$ cat src/rtl/uart_pkg.sv
// Shared types and constants for uart_stream_bridge: FSM states, RX buffer entry,
// guard/counter sizing and a saturating-increment helper.
package uart_pkg;

  typedef enum logic [1:0] {
    IDLE  = 2'd0,
    WR    = 2'd1,
    RD    = 2'd2,
    GUARD = 2'd3
  } state_t;

  typedef struct packed {
    logic       perr;
    logic       ferr;
    logic [7:0] data;
  } rx_entry_t;

  localparam int GUARD_MIN = 2;
  localparam int ERRCNT_W  = 8;

  function automatic logic [ERRCNT_W-1:0] sat_inc(input logic [ERRCNT_W-1:0] value,
                                                   input logic                inc);
    sat_inc = (inc && (value != {ERRCNT_W{1'b1}})) ? value + 1'b1 : value;
  endfunction

endpackage

$ cat src/rtl/uart_stream_bridge_rxbuf.sv
// Two-entry receive buffer of {perr, ferr, data}; head entry is always presented
// on the output, push and pop may coincide.
module uart_stream_bridge_rxbuf
  import uart_pkg::*;
(
  input  logic      CLK,
  input  logic      RESET_N,
  input  logic      push,
  input  rx_entry_t push_entry,
  input  logic      pop,
  output rx_entry_t head,
  output logic [1:0] count
);

  logic       wr_ptr_reg;
  logic       rd_ptr_reg;
  logic [1:0] count_reg;
  logic [1:0] count_next;

  generate
    for (genvar gi = 0; gi < 2; gi++) begin : g_entry
      rx_entry_t entry_reg;
      always_ff @(posedge CLK or negedge RESET_N) begin
        if (!RESET_N) begin
          entry_reg <= '0;
        end else if (push && (wr_ptr_reg == 1'(gi))) begin
          entry_reg <= push_entry;
        end
      end
    end
  endgenerate

  assign head  = rd_ptr_reg ? g_entry[1].entry_reg : g_entry[0].entry_reg;
  assign count = count_reg;

  always_comb begin
    count_next = count_reg;
    case ({push, pop})
      2'b10:   count_next = count_reg + 2'd1;
      2'b01:   count_next = count_reg - 2'd1;
      default: count_next = count_reg;
    endcase
  end

  always_ff @(posedge CLK or negedge RESET_N) begin
    if (!RESET_N) begin
      wr_ptr_reg <= 1'b0;
      rd_ptr_reg <= 1'b0;
      count_reg  <= 2'd0;
    end else begin
      if (push) wr_ptr_reg <= ~wr_ptr_reg;
      if (pop)  rd_ptr_reg <= ~rd_ptr_reg;
      count_reg <= count_next;
    end
  end

endmodule

$ cat src/rtl/uart_stream_bridge.sv
// Valid/ready byte streams to CoreUART strobe port bridge with round-robin TX/RX
// arbitration. Error counters are built only with UART_STREAM_BRIDGE_ERRCNT_EN.
module uart_stream_bridge
  import uart_pkg::*;
#(
  parameter int GUARD_CYCLES = 2
) (
  input  logic       CLK,
  input  logic       RESET_N,
  input  logic [7:0] tx_data,
  input  logic       tx_valid,
  output logic       tx_ready,
  output logic [7:0] rx_data,
  output logic       rx_perr,
  output logic       rx_ferr,
  output logic       rx_valid,
  input  logic       rx_ready,
  output logic       uart_csn,
  output logic       uart_wen,
  output logic       uart_oen,
  output logic [7:0] uart_din,
  input  logic [7:0] uart_dout,
  input  logic       uart_txrdy,
  input  logic       uart_rxrdy,
  input  logic       uart_parity_err,
  input  logic       uart_framing_err,
  input  logic       uart_overflow,
  input  logic       err_clr,
  output logic [7:0] cnt_perr,
  output logic [7:0] cnt_ferr,
  output logic [7:0] cnt_ovf
);

  localparam int         GUARD_EFF  = (GUARD_CYCLES < GUARD_MIN) ? GUARD_MIN : GUARD_CYCLES;
  localparam logic [3:0] GUARD_LAST = 4'(GUARD_EFF - 1);

  state_t     state_reg, state_next;
  logic [3:0] guard_cnt_reg, guard_cnt_next;
  logic       prio_rx_reg, prio_rx_next;
  logic       csn_reg, wen_reg, oen_reg;
  logic [7:0] din_reg;

  logic       rx_req, tx_win, tx_hs, rx_grant;
  logic       push, pop;
  rx_entry_t  push_entry, head;
  logic [1:0] count;

  // TX loses the slot only when RX is requesting and holds the round-robin priority.
  assign rx_req   = uart_rxrdy && (count < 2'd2);
  assign tx_win   = !(rx_req && prio_rx_reg);
  assign tx_ready = (state_reg == IDLE) && uart_txrdy && tx_win;
  assign tx_hs    = tx_ready && tx_valid;
  assign rx_grant = (state_reg == IDLE) && rx_req && !tx_hs;

  always_comb begin
    state_next     = state_reg;
    guard_cnt_next = guard_cnt_reg;
    prio_rx_next   = prio_rx_reg;
    case (state_reg)
      IDLE: begin
        if (tx_hs) begin
          state_next   = WR;
          prio_rx_next = 1'b1;
        end else if (rx_grant) begin
          state_next   = RD;
          prio_rx_next = 1'b0;
        end
      end
      WR, RD: begin
        state_next     = GUARD;
        guard_cnt_next = 4'd0;
      end
      GUARD: begin
        if (guard_cnt_reg == GUARD_LAST) state_next = IDLE;
        else guard_cnt_next = guard_cnt_reg + 4'd1;
      end
      default: state_next = IDLE;
    endcase
  end

  // Strobes are registered from the next state so they change only on clock edges.
  always_ff @(posedge CLK or negedge RESET_N) begin
    if (!RESET_N) begin
      state_reg     <= IDLE;
      guard_cnt_reg <= 4'd0;
      prio_rx_reg   <= 1'b1;
      csn_reg       <= 1'b1;
      wen_reg       <= 1'b1;
      oen_reg       <= 1'b1;
      din_reg       <= 8'd0;
    end else begin
      state_reg     <= state_next;
      guard_cnt_reg <= guard_cnt_next;
      prio_rx_reg   <= prio_rx_next;
      csn_reg       <= !((state_next == WR) || (state_next == RD));
      wen_reg       <= (state_next != WR);
      oen_reg       <= (state_next != RD);
      if (tx_hs) din_reg <= tx_data;
    end
  end

  assign uart_csn = csn_reg;
  assign uart_wen = wen_reg;
  assign uart_oen = oen_reg;
  assign uart_din = din_reg;

  assign push       = (state_reg == RD);
  assign push_entry = '{perr: uart_parity_err, ferr: uart_framing_err, data: uart_dout};
  assign pop        = rx_valid && rx_ready;

  uart_stream_bridge_rxbuf u_rxbuf (
    .CLK        (CLK),
    .RESET_N    (RESET_N),
    .push       (push),
    .push_entry (push_entry),
    .pop        (pop),
    .head       (head),
    .count      (count)
  );

  assign rx_valid = (count != 2'd0);
  assign rx_data  = head.data;
  assign rx_perr  = head.perr;
  assign rx_ferr  = head.ferr;

`ifdef UART_STREAM_BRIDGE_ERRCNT_EN
  logic       ovf_d_reg;
  logic [2:0] cnt_inc;

  assign cnt_inc = {uart_overflow && !ovf_d_reg, push && push_entry.ferr, push && push_entry.perr};

  always_ff @(posedge CLK or negedge RESET_N) begin
    if (!RESET_N) ovf_d_reg <= 1'b0;
    else          ovf_d_reg <= uart_overflow;
  end

  generate
    for (genvar gi = 0; gi < 3; gi++) begin : g_cnt
      logic [ERRCNT_W-1:0] cnt_reg;
      always_ff @(posedge CLK or negedge RESET_N) begin
        if (!RESET_N)     cnt_reg <= '0;
        else if (err_clr) cnt_reg <= '0;
        else              cnt_reg <= sat_inc(cnt_reg, cnt_inc[gi]);
      end
    end
  endgenerate

  assign cnt_perr = g_cnt[0].cnt_reg;
  assign cnt_ferr = g_cnt[1].cnt_reg;
  assign cnt_ovf  = g_cnt[2].cnt_reg;
`else
  logic unused_errcnt_inputs;
  assign unused_errcnt_inputs = err_clr ^ uart_overflow;
  assign cnt_perr = 8'd0;
  assign cnt_ferr = 8'd0;
  assign cnt_ovf  = 8'd0;
`endif

endmodule
$ cat config.mk
export PLATFORM = ihp-sg13g2
export DESIGN_NAME = uart_stream_bridge
export DESIGN_NICKNAME = d
export VERILOG_FILES = /design/src/rtl/uart_pkg.sv /design/src/rtl/uart_stream_bridge_rxbuf.sv /design/src/rtl/uart_stream_bridge.sv
export SDC_FILE = /design/constraint.sdc
export NUM_CORES = 1
export LEC_CHECK = 0
export ABC_AREA = 1
export BUFFER_PORTS_ARGS = -buffer_cell sg13g2_buf_2
export CAP_MARGIN = 5
export CORE_MARGIN = 24
export CORE_UTILIZATION = 51
export DETAILED_ROUTE_END_ITERATION = 12
export PLACE_DENSITY_LB_ADDON = 0.12
export SYNTH_ARGS = -nofsm -noshare
export SYNTH_HDL_FRONTEND = slang
export SYNTH_SLANG_ARGS = --single-unit
$ cat constraint.sdc
create_clock -name CLK -period 0.9 [get_ports CLK]
set_input_delay 0.18 -clock CLK [delete_from_list [all_inputs] [get_ports CLK]]
set_output_delay 0.18 -clock CLK [all_outputs]
set_load 0.01 [all_outputs]
After elaboration in Yosys (flattened, before gate mapping). Cells that the tools add are included.

Register bits after elaboration: 42. Input bits: 26. Word-level logic and storage cells: 65.

Add/sub/neg operators: 3. Order comparisons: 1. Equality and inequality tests: 11. Multiplexer cells: 10. Bitwise operators: 2. Reduce and logical (&&, ||, !) cells: 22.

Operators by type and width (number): logical AND 1 bit (10); 2-to-1 mux 10 bit (1); == test 2 bit, second input constant (4); one-hot mux 4 bit (2 select lines) (1); nonzero test 2 bit (4); == test 2 x 1 -> 1 bit, second input constant (3); 2-to-1 mux 2 bit (3); one-hot mux 2 bit (3 select lines) (1); adder 4 x 1 -> 4 bit, second input constant (1); == test 4 x 1 -> 1 bit, second input constant (1); 2-to-1 mux 4 bit (1); inequality test 2 bit, second input constant (2); one-hot mux 2 bit (2 select lines) (1); AND reduction 2 bit (2); logical NOT 1 bit (3); adder 2 x 1 -> 2 bit, second input constant (1); logical NOT 2 bit (1); less-than comparator 2 bit, second input constant (1); 2-to-1 mux 1 bit (2); inequality test 2 x 1 -> 1 bit, second input constant (1); inverter 1 bit (2); OR reduction 2 bit (1); subtractor 2 x 1 -> 2 bit, second input constant (1); logical OR 1 bit (1).

Logic depth before layout (Yosys ltp). Gate-level depths: netlist of run 1.

Depth in word-level cells: 14. Depth in mapped cells: 7. Gate-level depth less buffers: 7.

Modules after synthesis. A second synthesis of run 1 with hierarchy kept.

Cells, all modules: 223. Area total of the unflattened synthesis: 3666.9 µm².

Modules (own cells, without submodules): uart_stream_bridge_rxbuf (instances 1, cells each 104, area each 1943.2 µm², seq. area each 1175.7 µm²); uart_stream_bridge (instances 1, cells each 119, area each 1723.7 µm², seq. area each 881.8 µm²).

Least setup slack after synthesis of run 1. No wires, ideal clock.

Path type: reg2reg. Start point: register state_reg[1]. End point: register din_reg[0] (netlist: uart_din[0]). Setup time: 0.118 ns. Arrival: 0.733 ns. Setup slack: 0.049 ns. Stages on the path, launching flop included: 8. Period minus slack after synthesis: 0.851 ns. Cells stage by stage: dfrbpq_1 > inv_4 > nand3_1 > nor2_2 > nand2_2 > buf_8 > nand2_2 > nand2_2.

Word-level cells in the longest chain between the ends: 4.

Ends and longest elaborated chain: start, declared (line uart_stream_bridge.sv:37) `state_t state_reg, state_next;`; start signal, assigned (line uart_stream_bridge.sv:92) `state_reg <= state_next;`; logical NOT 2 bit (line uart_stream_bridge.sv:51) `assign tx_ready = (state_reg == IDLE) && uart_txrdy && tx_win;`; logical AND 1 bit (2 in series) (line uart_stream_bridge.sv:51); named net tx_ready (line uart_stream_bridge.sv:12) `output logic tx_ready,`; logical AND 1 bit (line uart_stream_bridge.sv:52) `assign tx_hs = tx_ready && tx_valid;`; end signal, assigned (line uart_stream_bridge.sv:98) `if (tx_hs) din_reg <= tx_data;`; end, declared (line uart_stream_bridge.sv:41) `logic [7:0] din_reg;`.

The timed path passes the listed nets, and every way through them passes these cells. A chain may end at the register's enable or synchronous reset.

Worst setup path after layout of run 1.
Start point: register u_rxbuf.rd_ptr_reg. End point: output port rx_data[0].

Word-level cells in the longest chain between the ends: 1.

Ends and longest elaborated chain: start, declared (line uart_stream_bridge_rxbuf.sv:16) `logic rd_ptr_reg;`; start signal, assigned (line uart_stream_bridge_rxbuf.sv:52) `if (pop) rd_ptr_reg <= ~rd_ptr_reg;`; 2-to-1 mux 10 bit (line uart_stream_bridge_rxbuf.sv:33) `assign head = rd_ptr_reg ? g_entry[1].entry_reg : g_entry[0].entry_reg;`; end, declared (line uart_stream_bridge.sv:13) `output logic [7:0] rx_data,`.

Every way passes these cells.

==> results.cfg, run 1 <==
[placement]
gp_congestion = 0.535
portBuffers = 46
dp_hpwl_mm = 5.28
dpl.cell_count = 290
post_dp_cell_area_um2 = 4230

[run]
cap_violations = 0

[outcome]
status = complete, but fails checks
violations = setup timing

[clocking]
clk_pin_slew_worst_paths_ns = 0.04
htree_num_levels = 3
postCtsHoldBufs = 0
cts_buffer_depth = 2
cts-root-buf = buf_4
clk_latency_ns = 0.23
cts_buffers = 9
cts_tree = done
cts.sinks = 42

[sta]
drv_slew = 0
setup_ws_ns = -0.0462
period_needed_ns = 0.946
hold_viol = 0
post-route-period-util = 1.05
finalSetupViolations = 11
relSlewSlack = 0.909
tightest_slew_ns = 0.229
hold_slack_ns = 0.131
fin_skew_ns = 0.00546
drv_fanout = 0
rsz0062_at_grt = yes
max_clock_freq_mhz = 1060

[critical_path]
slowest_delay_ns = 0.21
crit_path_start_kind = register
crit_required_ns = 0.72
slowest_stage = dfrbpq_2
crit_chain = buf_8 > mux2_1 > buf_2
r2r_setup_slack_ns = 0.01
crit_arrival_ns = 0.77
worstPathMaxFanout = 6
critical_path.endpoint_type = output pin
worstSetupPathType = reg -> out

[layout]
instances_no_fill = 318
layout.nets = 340
drive_above_1_share = 0.333
syn_to_final_growth_pct = 24.9
fin_area_um2 = 4590
n_antenna_cell = 0
largest_reg_flops = 20

[synthesis]
mappedNetlistArea_um2 = 3670
synthCells = 230
ys_ff_latch = 42
synth_flop_cell = dfrbpq_1
yosysTopAreaCell = dfrbpq_1
synth.avg_cell_area_um2 = 16.0
seq_area_frac_synth = 0.560
synth_most_common_cell = nand2_1
synthTopCellsByCount = nand2_1, dfrbpq_1, buf_1, inv_1, o21ai_1
synth_top_area_frac = 0.560
yosys_warnings = 1
synthTopCellsByArea = dfrbpq_1, nand2_1, buf_1
synth_cell_type_count = 20

[route]
ant_nets = 0
wire_per_inst_um = 20.8
wirelength_mm = 6.60
dr.pass1.iters = 4
drtIter0Drc = 84
drc_errors = 0
vias_per_cell = 4.81
vias = 1530

[power_and_ir_drop]
total_power_mw = 7.03
p_leak_nw = 163
ir_worst_vdd_uv = 8300
power_density_nw_per_um2 = 1530

[grt]
grt.overflow.total = 0
gr-usage-all-layers = 0.0529
grt_pass1_wl_mm = 10.2
antenna_found_initial = 0
grt_pass1_vias = 1665
grt_start_max_net_pins = 9

[floorplan]
io_pins = 73
die_w_um = 133
die_y_um = 133
tap_cells = 0
fp-row-count = 21
core_area_um2 = 6710
start_util = 0.548
dieArea_um2 = 17700

[min_path]
worstHoldPathType = in -> reg
## per-stage QoR
step / setup TNS [ns] / util / worst slack (ns)
floorplan: 0 / - / 0.0493
global placement: 0 / 0.631 / 0.0481
detailed placement: 0 / 0.631 / 0.00119
CTS: -0.661 / 0.669 / -0.0631
global route: -1.98 / 0.685 / -0.118
finish: -0.398 / 0.685 / -0.0462
## logic make-up (layout without fill, tap and decap cells)
kind of cell	Yosys count	after routing	share of synthesized area
XOR/XNOR	2	2	0.00790
AND/OR/NAND/NOR	97	97	0.222
AO/OA/AOI/OAI	21	21	0.0519
flip-flops	42	42	0.560
multiplexers	10	10	0.0494
buffers and inverters	57	122	0.107
other	1	24	0.00198
## cells in the final DEF (no fill, tap or decap), types with 5 or more instances in the layout
cell type / n
buf_2: 55
nand2_1: 41
dfrbpq_1: 37
inv_1: 28
tielo: 24
nand2_2: 21
o21ai_1: 21
buf_1: 19
nand3_1: 17
buf_4: 11
mux2_1: 10
nor2_1: 7
buf_8: 5
dfrbpq_2: 5
## layout make-up
cell class,count,area (um2)
clock inverters,6,32.7
flip-flops and latches,42,2070
fillers,328,2120
multi-input cells,130,1250
repair buffers,81,784
inverters,26,152
clock buffers,9,131
tie cells,24,174
## critical path, delay by kind of cell (launching register included)
kind,cells,cell delay (ns)
flip-flops,1,0.21
buffers and inverters,2,0.18
multiplexers,1,0.16
## what timing repair did
| action | 4_1_cts | 5_1_grt |
|---|---|---|
| endpoints found under the setup margin | 19 | 49 |
| pin swaps | 2 | 3 |
| resized for setup | 11 | 16 |
| setup buffers | 5 | 8 |
## where the power goes
part / switching [mW] / internal, mW
combinational: 1.03 / 1.14
sequential: 0.340 / 3.72
clock: 0.413 / 0.387
## path summary, 6_finish.rpt
check / from / cells past startpoint / end
max in group asynchronous: RESET_N / 2 / u_rxbuf.g_entry[0].entry_reg[4]
max reg2reg: state_reg[0] / 9 / state_reg[1]
min: tx_data[3] / 3 / uart_din[3]
max: u_rxbuf.rd_ptr_reg / 3 / rx_data[0]
min in group asynchronous: RESET_N / 1 / u_rxbuf.g_entry[1].entry_reg[1]
min reg2reg: uart_din[2] / 2 / uart_din[2]
## layer usage
metal / GRT usage / vias up / wire, um
Metal5: 0 / - / 5
Metal2: 0.127 / 633 / 3470
Metal1: - / 882 / -
Metal4: 0 / 2 / 72
Metal3: 0.0887 / 13 / 3060
Power figures use the tool's default switching activity.
==> inputs of run 2 (changes only) <==
--- a/config.mk
+++ b/config.mk
@@ -9,7 +9,7 @@
 export BUFFER_PORTS_ARGS = -buffer_cell sg13g2_buf_2
 export CAP_MARGIN = 5
 export CORE_MARGIN = 24
-export CORE_UTILIZATION = 51
+export CORE_UTILIZATION = 40
 export DETAILED_ROUTE_END_ITERATION = 12
 export PLACE_DENSITY_LB_ADDON = 0.12
 export SYNTH_ARGS = -nofsm -noshare
==> run 2 against run 1 <==
  * Wire length increased by 3.5%
  * Highest routed layer is now Metal4
  * Largest cell class unchanged
  * Global-route usage fell by 0.65 points
  * Sequential share of layout area down 0.69 points
  * Via count fell by 0.98%
  * Sequential power about the same
  * Non-clock buffer count did not move
  * The run still ends with setup timing unresolved
  * Design area grew 1.5%
  * Total power increased by 1.1%
  * Critical path type unchanged
  * Maximum frequency is 0.61% lower
==> results.cfg, run 2 (synthesis results as in run 1) <==
[outcome]
status = complete, but fails checks
violations = setup timing

[route]
ant_nets = 0
drtIter0Drc = 59
wirelength_mm = 6.84
drc_errors = 0
vias = 1515
dr.pass1.iters = 4
vias_per_cell = 4.76
wire_per_inst_um = 21.5

[floorplan]
core_area_um2 = 8670
tap_cells = 0
fp-row-count = 24
die_y_um = 144
die_w_um = 144
dieArea_um2 = 20700
start_util = 0.424
io_pins = 73

[critical_path]
r2r_cells = 7
crit_arrival_ns = 0.77
critical_path.endpoint_type = output pin
r2r_setup_slack_ns = 0
r2r_end = u_rxbuf.g_entry[0].entry_reg[0]
worstPathMaxFanout = 6
rr_startpoint = state_reg[1]
worstSetupPathType = reg -> out
crit_path_start_kind = register
crit_required_ns = 0.72

[grt]
grt_pass1_wl_mm = 10.2
antenna_found_initial = 0
grt_pass1_vias = 1637
grt_start_max_net_pins = 9
grt.overflow.total = 0
gr-usage-all-layers = 0.0463

[sta]
setup_ws_ns = -0.0520
fin_skew_ns = 0.00380
drv_fanout = 0
hold_slack_ns = 0.127
post-route-period-util = 1.06
drv_slew = 0
relSlewSlack = 0.937
finalSetupViolations = 11
hold_viol = 0
max_clock_freq_mhz = 1050
rsz0062_at_grt = yes
period_needed_ns = 0.952
tightest_slew_ns = 0.157
finalSetupTns_ns = -0.432

[min_path]
hold_end = uart_din[7]
min_from = tx_data[7]
hold_depth = 3
worstHoldPathType = in -> reg

[power_and_ir_drop]
p_sw_frac = 0.254
total_power_mw = 7.11
ir_worst_vdd_uv = 11300
power_frac_comb = 0.314
power_density_nw_per_um2 = 1530
pwr-share-seq = 0.572
power.share.clock = 0.113
p_sw_mw = 1.81
intPower_mw = 5.30
p_leak_nw = 274

[layout]
final_common_cell = buf_2
layout_common_cells = buf_2, nand2_1, dfrbpq_1
drive_above_1_share = 0.333
fin_area_um2 = 4660
seq_area_um2 = 2060
multi_input_area_um2 = 1260
layout.nets = 340
syn_to_final_growth_pct = 26.8
fillerInstances = 515
largest_reg_flops = 20
n_antenna_cell = 0
fin_util = 0.537

[run]
cap_violations = 0

[clocking]
cts_tree = done
cts_buffer_depth = 2
cts-root-buf = buf_4
cts_buffers = 9
clk_pin_slew_worst_paths_ns = 0.04
postCtsHoldBufs = 0
cts.sinks = 42
clk_latency_ns = 0.23
htree_num_levels = 3

[placement]
portBuffers = 46
dp_hpwl_mm = 5.47
gp_congestion = 0.499
post_dp_cell_area_um2 = 4270
## run 2: per-stage QoR
| step | cells | setup WS, ns |
|---|---|---|
| after floorplan | 253 | 0.0493 |
| after global placement | 290 | -0.0279 |
| after detailed placement | 290 | -0.0363 |
| after CTS | 308 | -0.0908 |
| after global routing | 318 | -0.119 |
| final | 318 | -0.0520 |
## run 2: how the worst max path moves through the flow
| stage | from | to | slack [ns] | cells after the start |
|---|---|---|---|---|
| CTS | u_rxbuf.rd_ptr_reg | rx_data[0] | -0.09 | 3 |
| global placement | state_reg[1] | u_rxbuf.g_entry[0].entry_reg[8] | -0.03 | 5 |
| global route | u_rxbuf.rd_ptr_reg | rx_data[0] | -0.12 | 3 |
| floorplan | state_reg[1] | uart_din[0] | 0.05 | 7 |
| finish | u_rxbuf.rd_ptr_reg | rx_data[0] | -0.05 | 3 |
| detailed placement | state_reg[1] | u_rxbuf.g_entry[0].entry_reg[8] | -0.04 | 5 |
## run 2: repair_timing
item	4_1_cts	5_1_grt
pin swaps	2	2
setup buffers	3	10
endpoints found under the setup margin	31	23
gates resized for setup	11	14
## run 2: power by group through the flow
stage / sequential (mW) / combinational [mW] / clock (mW)
5_1_grt: 4.14 / 2.53 / 0.908
2_1_floorplan: 4.02 / 1.29 / 0
6_report: 4.07 / 2.23 / 0.806
3_3_place_gp: 4.05 / 2.03 / 0
3_5_place_dp: 4.06 / 2.06 / 0
4_1_cts: 4.07 / 2.17 / 0.838
## run 2: final cells by class
type | count | area share
clock buffer | 9 | 0.0280
clock inverter | 6 | 0.00701
inverter | 26 | 0.0323
multi-input combinational | 130 | 0.270
sequential | 42 | 0.443
tie | 24 | 0.0374
timing repair buffer | 81 | 0.182
## run 2: metal layers
metal	vias up	global-route usage	wire, um
Metal1	881	-	-
Metal2	632	0.113	3850
Metal3	2	0.0760	2970
Metal4	0	0	14
Metal5	-	0	0
## run 2: worst max-delay path, cell delays in order, from the launching register on
cell and delay [ns]:
dfrbpq_2 0.21, buf_8 0.09, mux2_1 0.16, buf_2 0.09
==> inputs of run 3 (changes only) <==
--- a/config.mk
+++ b/config.mk
@@ -14,4 +14,5 @@
 export PLACE_DENSITY_LB_ADDON = 0.12
 export SYNTH_ARGS = -nofsm -noshare
 export SYNTH_HDL_FRONTEND = slang
+export SYNTH_HIERARCHICAL = 1
 export SYNTH_SLANG_ARGS = --single-unit
==> run 3 against run 2 <==
  * The flow still finishes with violations (setup timing)
  * Maximum frequency down 1.4%
  * Global-route usage up 0.24 points
  * Design area down 1.1%
  * Wire length up 2.1%
  * Sequential power down 2%
  * Combinational power down 2%
  * Critical path depth unchanged
  * Clock-buffer cell count unchanged
  * Sequential share of layout area up 0.49 points
  * Critical path type unchanged
  * Largest cell class unchanged
  * Largest power group unchanged
  * Highest routed layer unchanged
==> results.cfg, run 3 <==
[synthesis]
synth_comb_area_leader = simple AND/OR/NAND/NOR gates
synthTopCellsByCount = dfrbpq_1, nand2_1, buf_1, inv_1, o21ai_1
synth_flop_cell = dfrbpq_1
yosys_warnings = 4
synth.mux.area_fraction = 0.0495
synth-simple-area-share = 0.208
synthTopCellsByArea = dfrbpq_1, nand2_1, nand2_2
seq_area_frac_synth = 0.561
synth_top_area_frac = 0.561
synth.avg_cell_area_um2 = 16.4
synth_xor_area_frac = 0.0198
yosysTopAreaCell = dfrbpq_1
mappedNetlistArea_um2 = 3670
synthCells = 223
synth_compound_area_frac = 0.0495
ys_ff_latch = 42
synth_cell_type_count = 22

[critical_path]
worstPathMaxFanout = 7
crit_arrival_ns = 0.79
worstSetupPathType = reg -> out
critical_path.endpoint_type = output pin
crit_path_start_kind = register
crit_required_ns = 0.72

[route]
vias_per_cell = 4.97
highest_layer = Metal4
drc_errors = 0
dr.pass1.iters = 4
wirelength_mm = 6.98
ant_nets = 0
wl_metal2_mm = 3.57
wl_metal3_mm = 3.36
drtIter0Drc = 95
wire_per_inst_um = 22.9
vias = 1517
dr_wl_metal4_um = 43

[min_path]
worstHoldPathType = in -> reg

[floorplan]
die_y_um = 144
tap_cells = 0
die_w_um = 144
io_pins = 73
core_area_um2 = 8670
fp-row-count = 24
dieArea_um2 = 20700
start_util = 0.423

[sta]
post-route-period-util = 1.07
rsz0062_at_grt = yes
hold_slack_ns = 0.126
drv_slew = 0
drv_fanout = 0
max_clock_freq_mhz = 1040
period_needed_ns = 0.965
fin_skew_ns = 0.00385
relSlewSlack = 0.909
tightest_slew_ns = 0.229
setup_ws_ns = -0.0653
hold_viol = 0
finalSetupViolations = 13

[clocking]
cts_buffer_depth = 2
cts-root-buf = buf_4
cts_buffers = 9
htree_num_levels = 3
cts_tree = done
cts.sinks = 42
clk_latency_ns = 0.23
clk_pin_slew_worst_paths_ns = 0.04

[grt]
antenna_found_initial = 0
grt_pass1_wl_mm = 10.6
grt_start_max_net_pins = 9
grt.overflow.total = 0
grt_pass1_vias = 1672
gr-usage-all-layers = 0.0487

[layout]
seq_area_um2 = 2060
fillerInstances = 495
layout_common_cells = buf_2, nand2_1, dfrbpq_1
syn_to_final_growth_pct = 25.6
final_common_cell = buf_2
multi_input_area_um2 = 1220
layout.nets = 327
n_antenna_cell = 0
fin_area_um2 = 4610
drive_above_1_share = 0.331
largest_reg_flops = 20
fin_util = 0.532

[power_and_ir_drop]
p_leak_nw = 281
ir_worst_vdd_uv = 19100
power_density_nw_per_um2 = 1520

[run]
cap_violations = 0

[placement]
post_dp_cell_area_um2 = 4250
dp_hpwl_mm = 5.47
gp_congestion = 0.540
portBuffers = 46
place_ws_ns = 0.00183

[outcome]
violations = setup timing
status = complete, but fails checks
## run 3: where the power goes
group	switching [mW]	internal [mW]
clock	0.428	0.387
combinational	1.02	1.16
sequential	0.323	3.68
total	1.77	5.22
## run 3: final timing paths
kind                                    endpoint  slack (ns)                from  depth (start not counted)
worst max-delay path                     rx_perr       -0.07  u_rxbuf/rd_ptr_reg                          3
worst min-delay path                 uart_din[6]        0.13          tx_data[6]                          3
worst max register to register       uart_din[1]           0        state_reg[1]                          8
worst min register to register       uart_din[4]        0.29         uart_din[4]                          2
max in group asynchronous       guard_cnt_reg[1]        0.42             RESET_N                          2
min in group asynchronous       guard_cnt_reg[2]        0.18             RESET_N                          1
## run 3: metal layers
metal,GRT usage,vias up
Metal3,0.0815,8
Metal2,0.118,661
Metal5,0,-
Metal1,-,848
Metal4,0,0
## run 3: per-stage QoR
stage	total power, mW	std cells	setup TNS [ns]
2_1_floorplan	5.24	246	0
3_3_place_gp	5.97	284	0
3_5_place_dp	6.01	284	0
4_1_cts	6.95	303	-0.937
5_1_grt	7.44	305	-2.82
6_report	6.99	305	-0.596
## run 3: final cells by class
cell class	count	share of cell area
multi-input combinational	125	0.264
sequential	42	0.448
timing repair buffer	75	0.184
clock buffer	9	0.0284
clock inverter	6	0.00709
tie	24	0.0378
inverter	24	0.0303
## run 3: kinds of logic (layout without fill, tap and decap cells)
kind of cell / Yosys count / after routing
simple gates: 90 / 90
buf+inv: 55 / 114
flops: 42 / 42
other cells: 1 / 24
xor+xnor: 5 / 5
compound gates: 20 / 20
mux: 10 / 10
## run 3: timing repair
item | CTS | global route
pin swaps | 2 | 6
hold buffers | 0 | 0
resized for setup | 13 | 14
setup buffers | 4 | 3
endpoints found under the setup margin | 12 | 36
## run 3: worst max-delay path, cell delays in order, from the launching register on
cell and delay [ns]:
dfrbpq_2 0.21, buf_8 0.09, mux2_1 0.16, buf_2 0.09
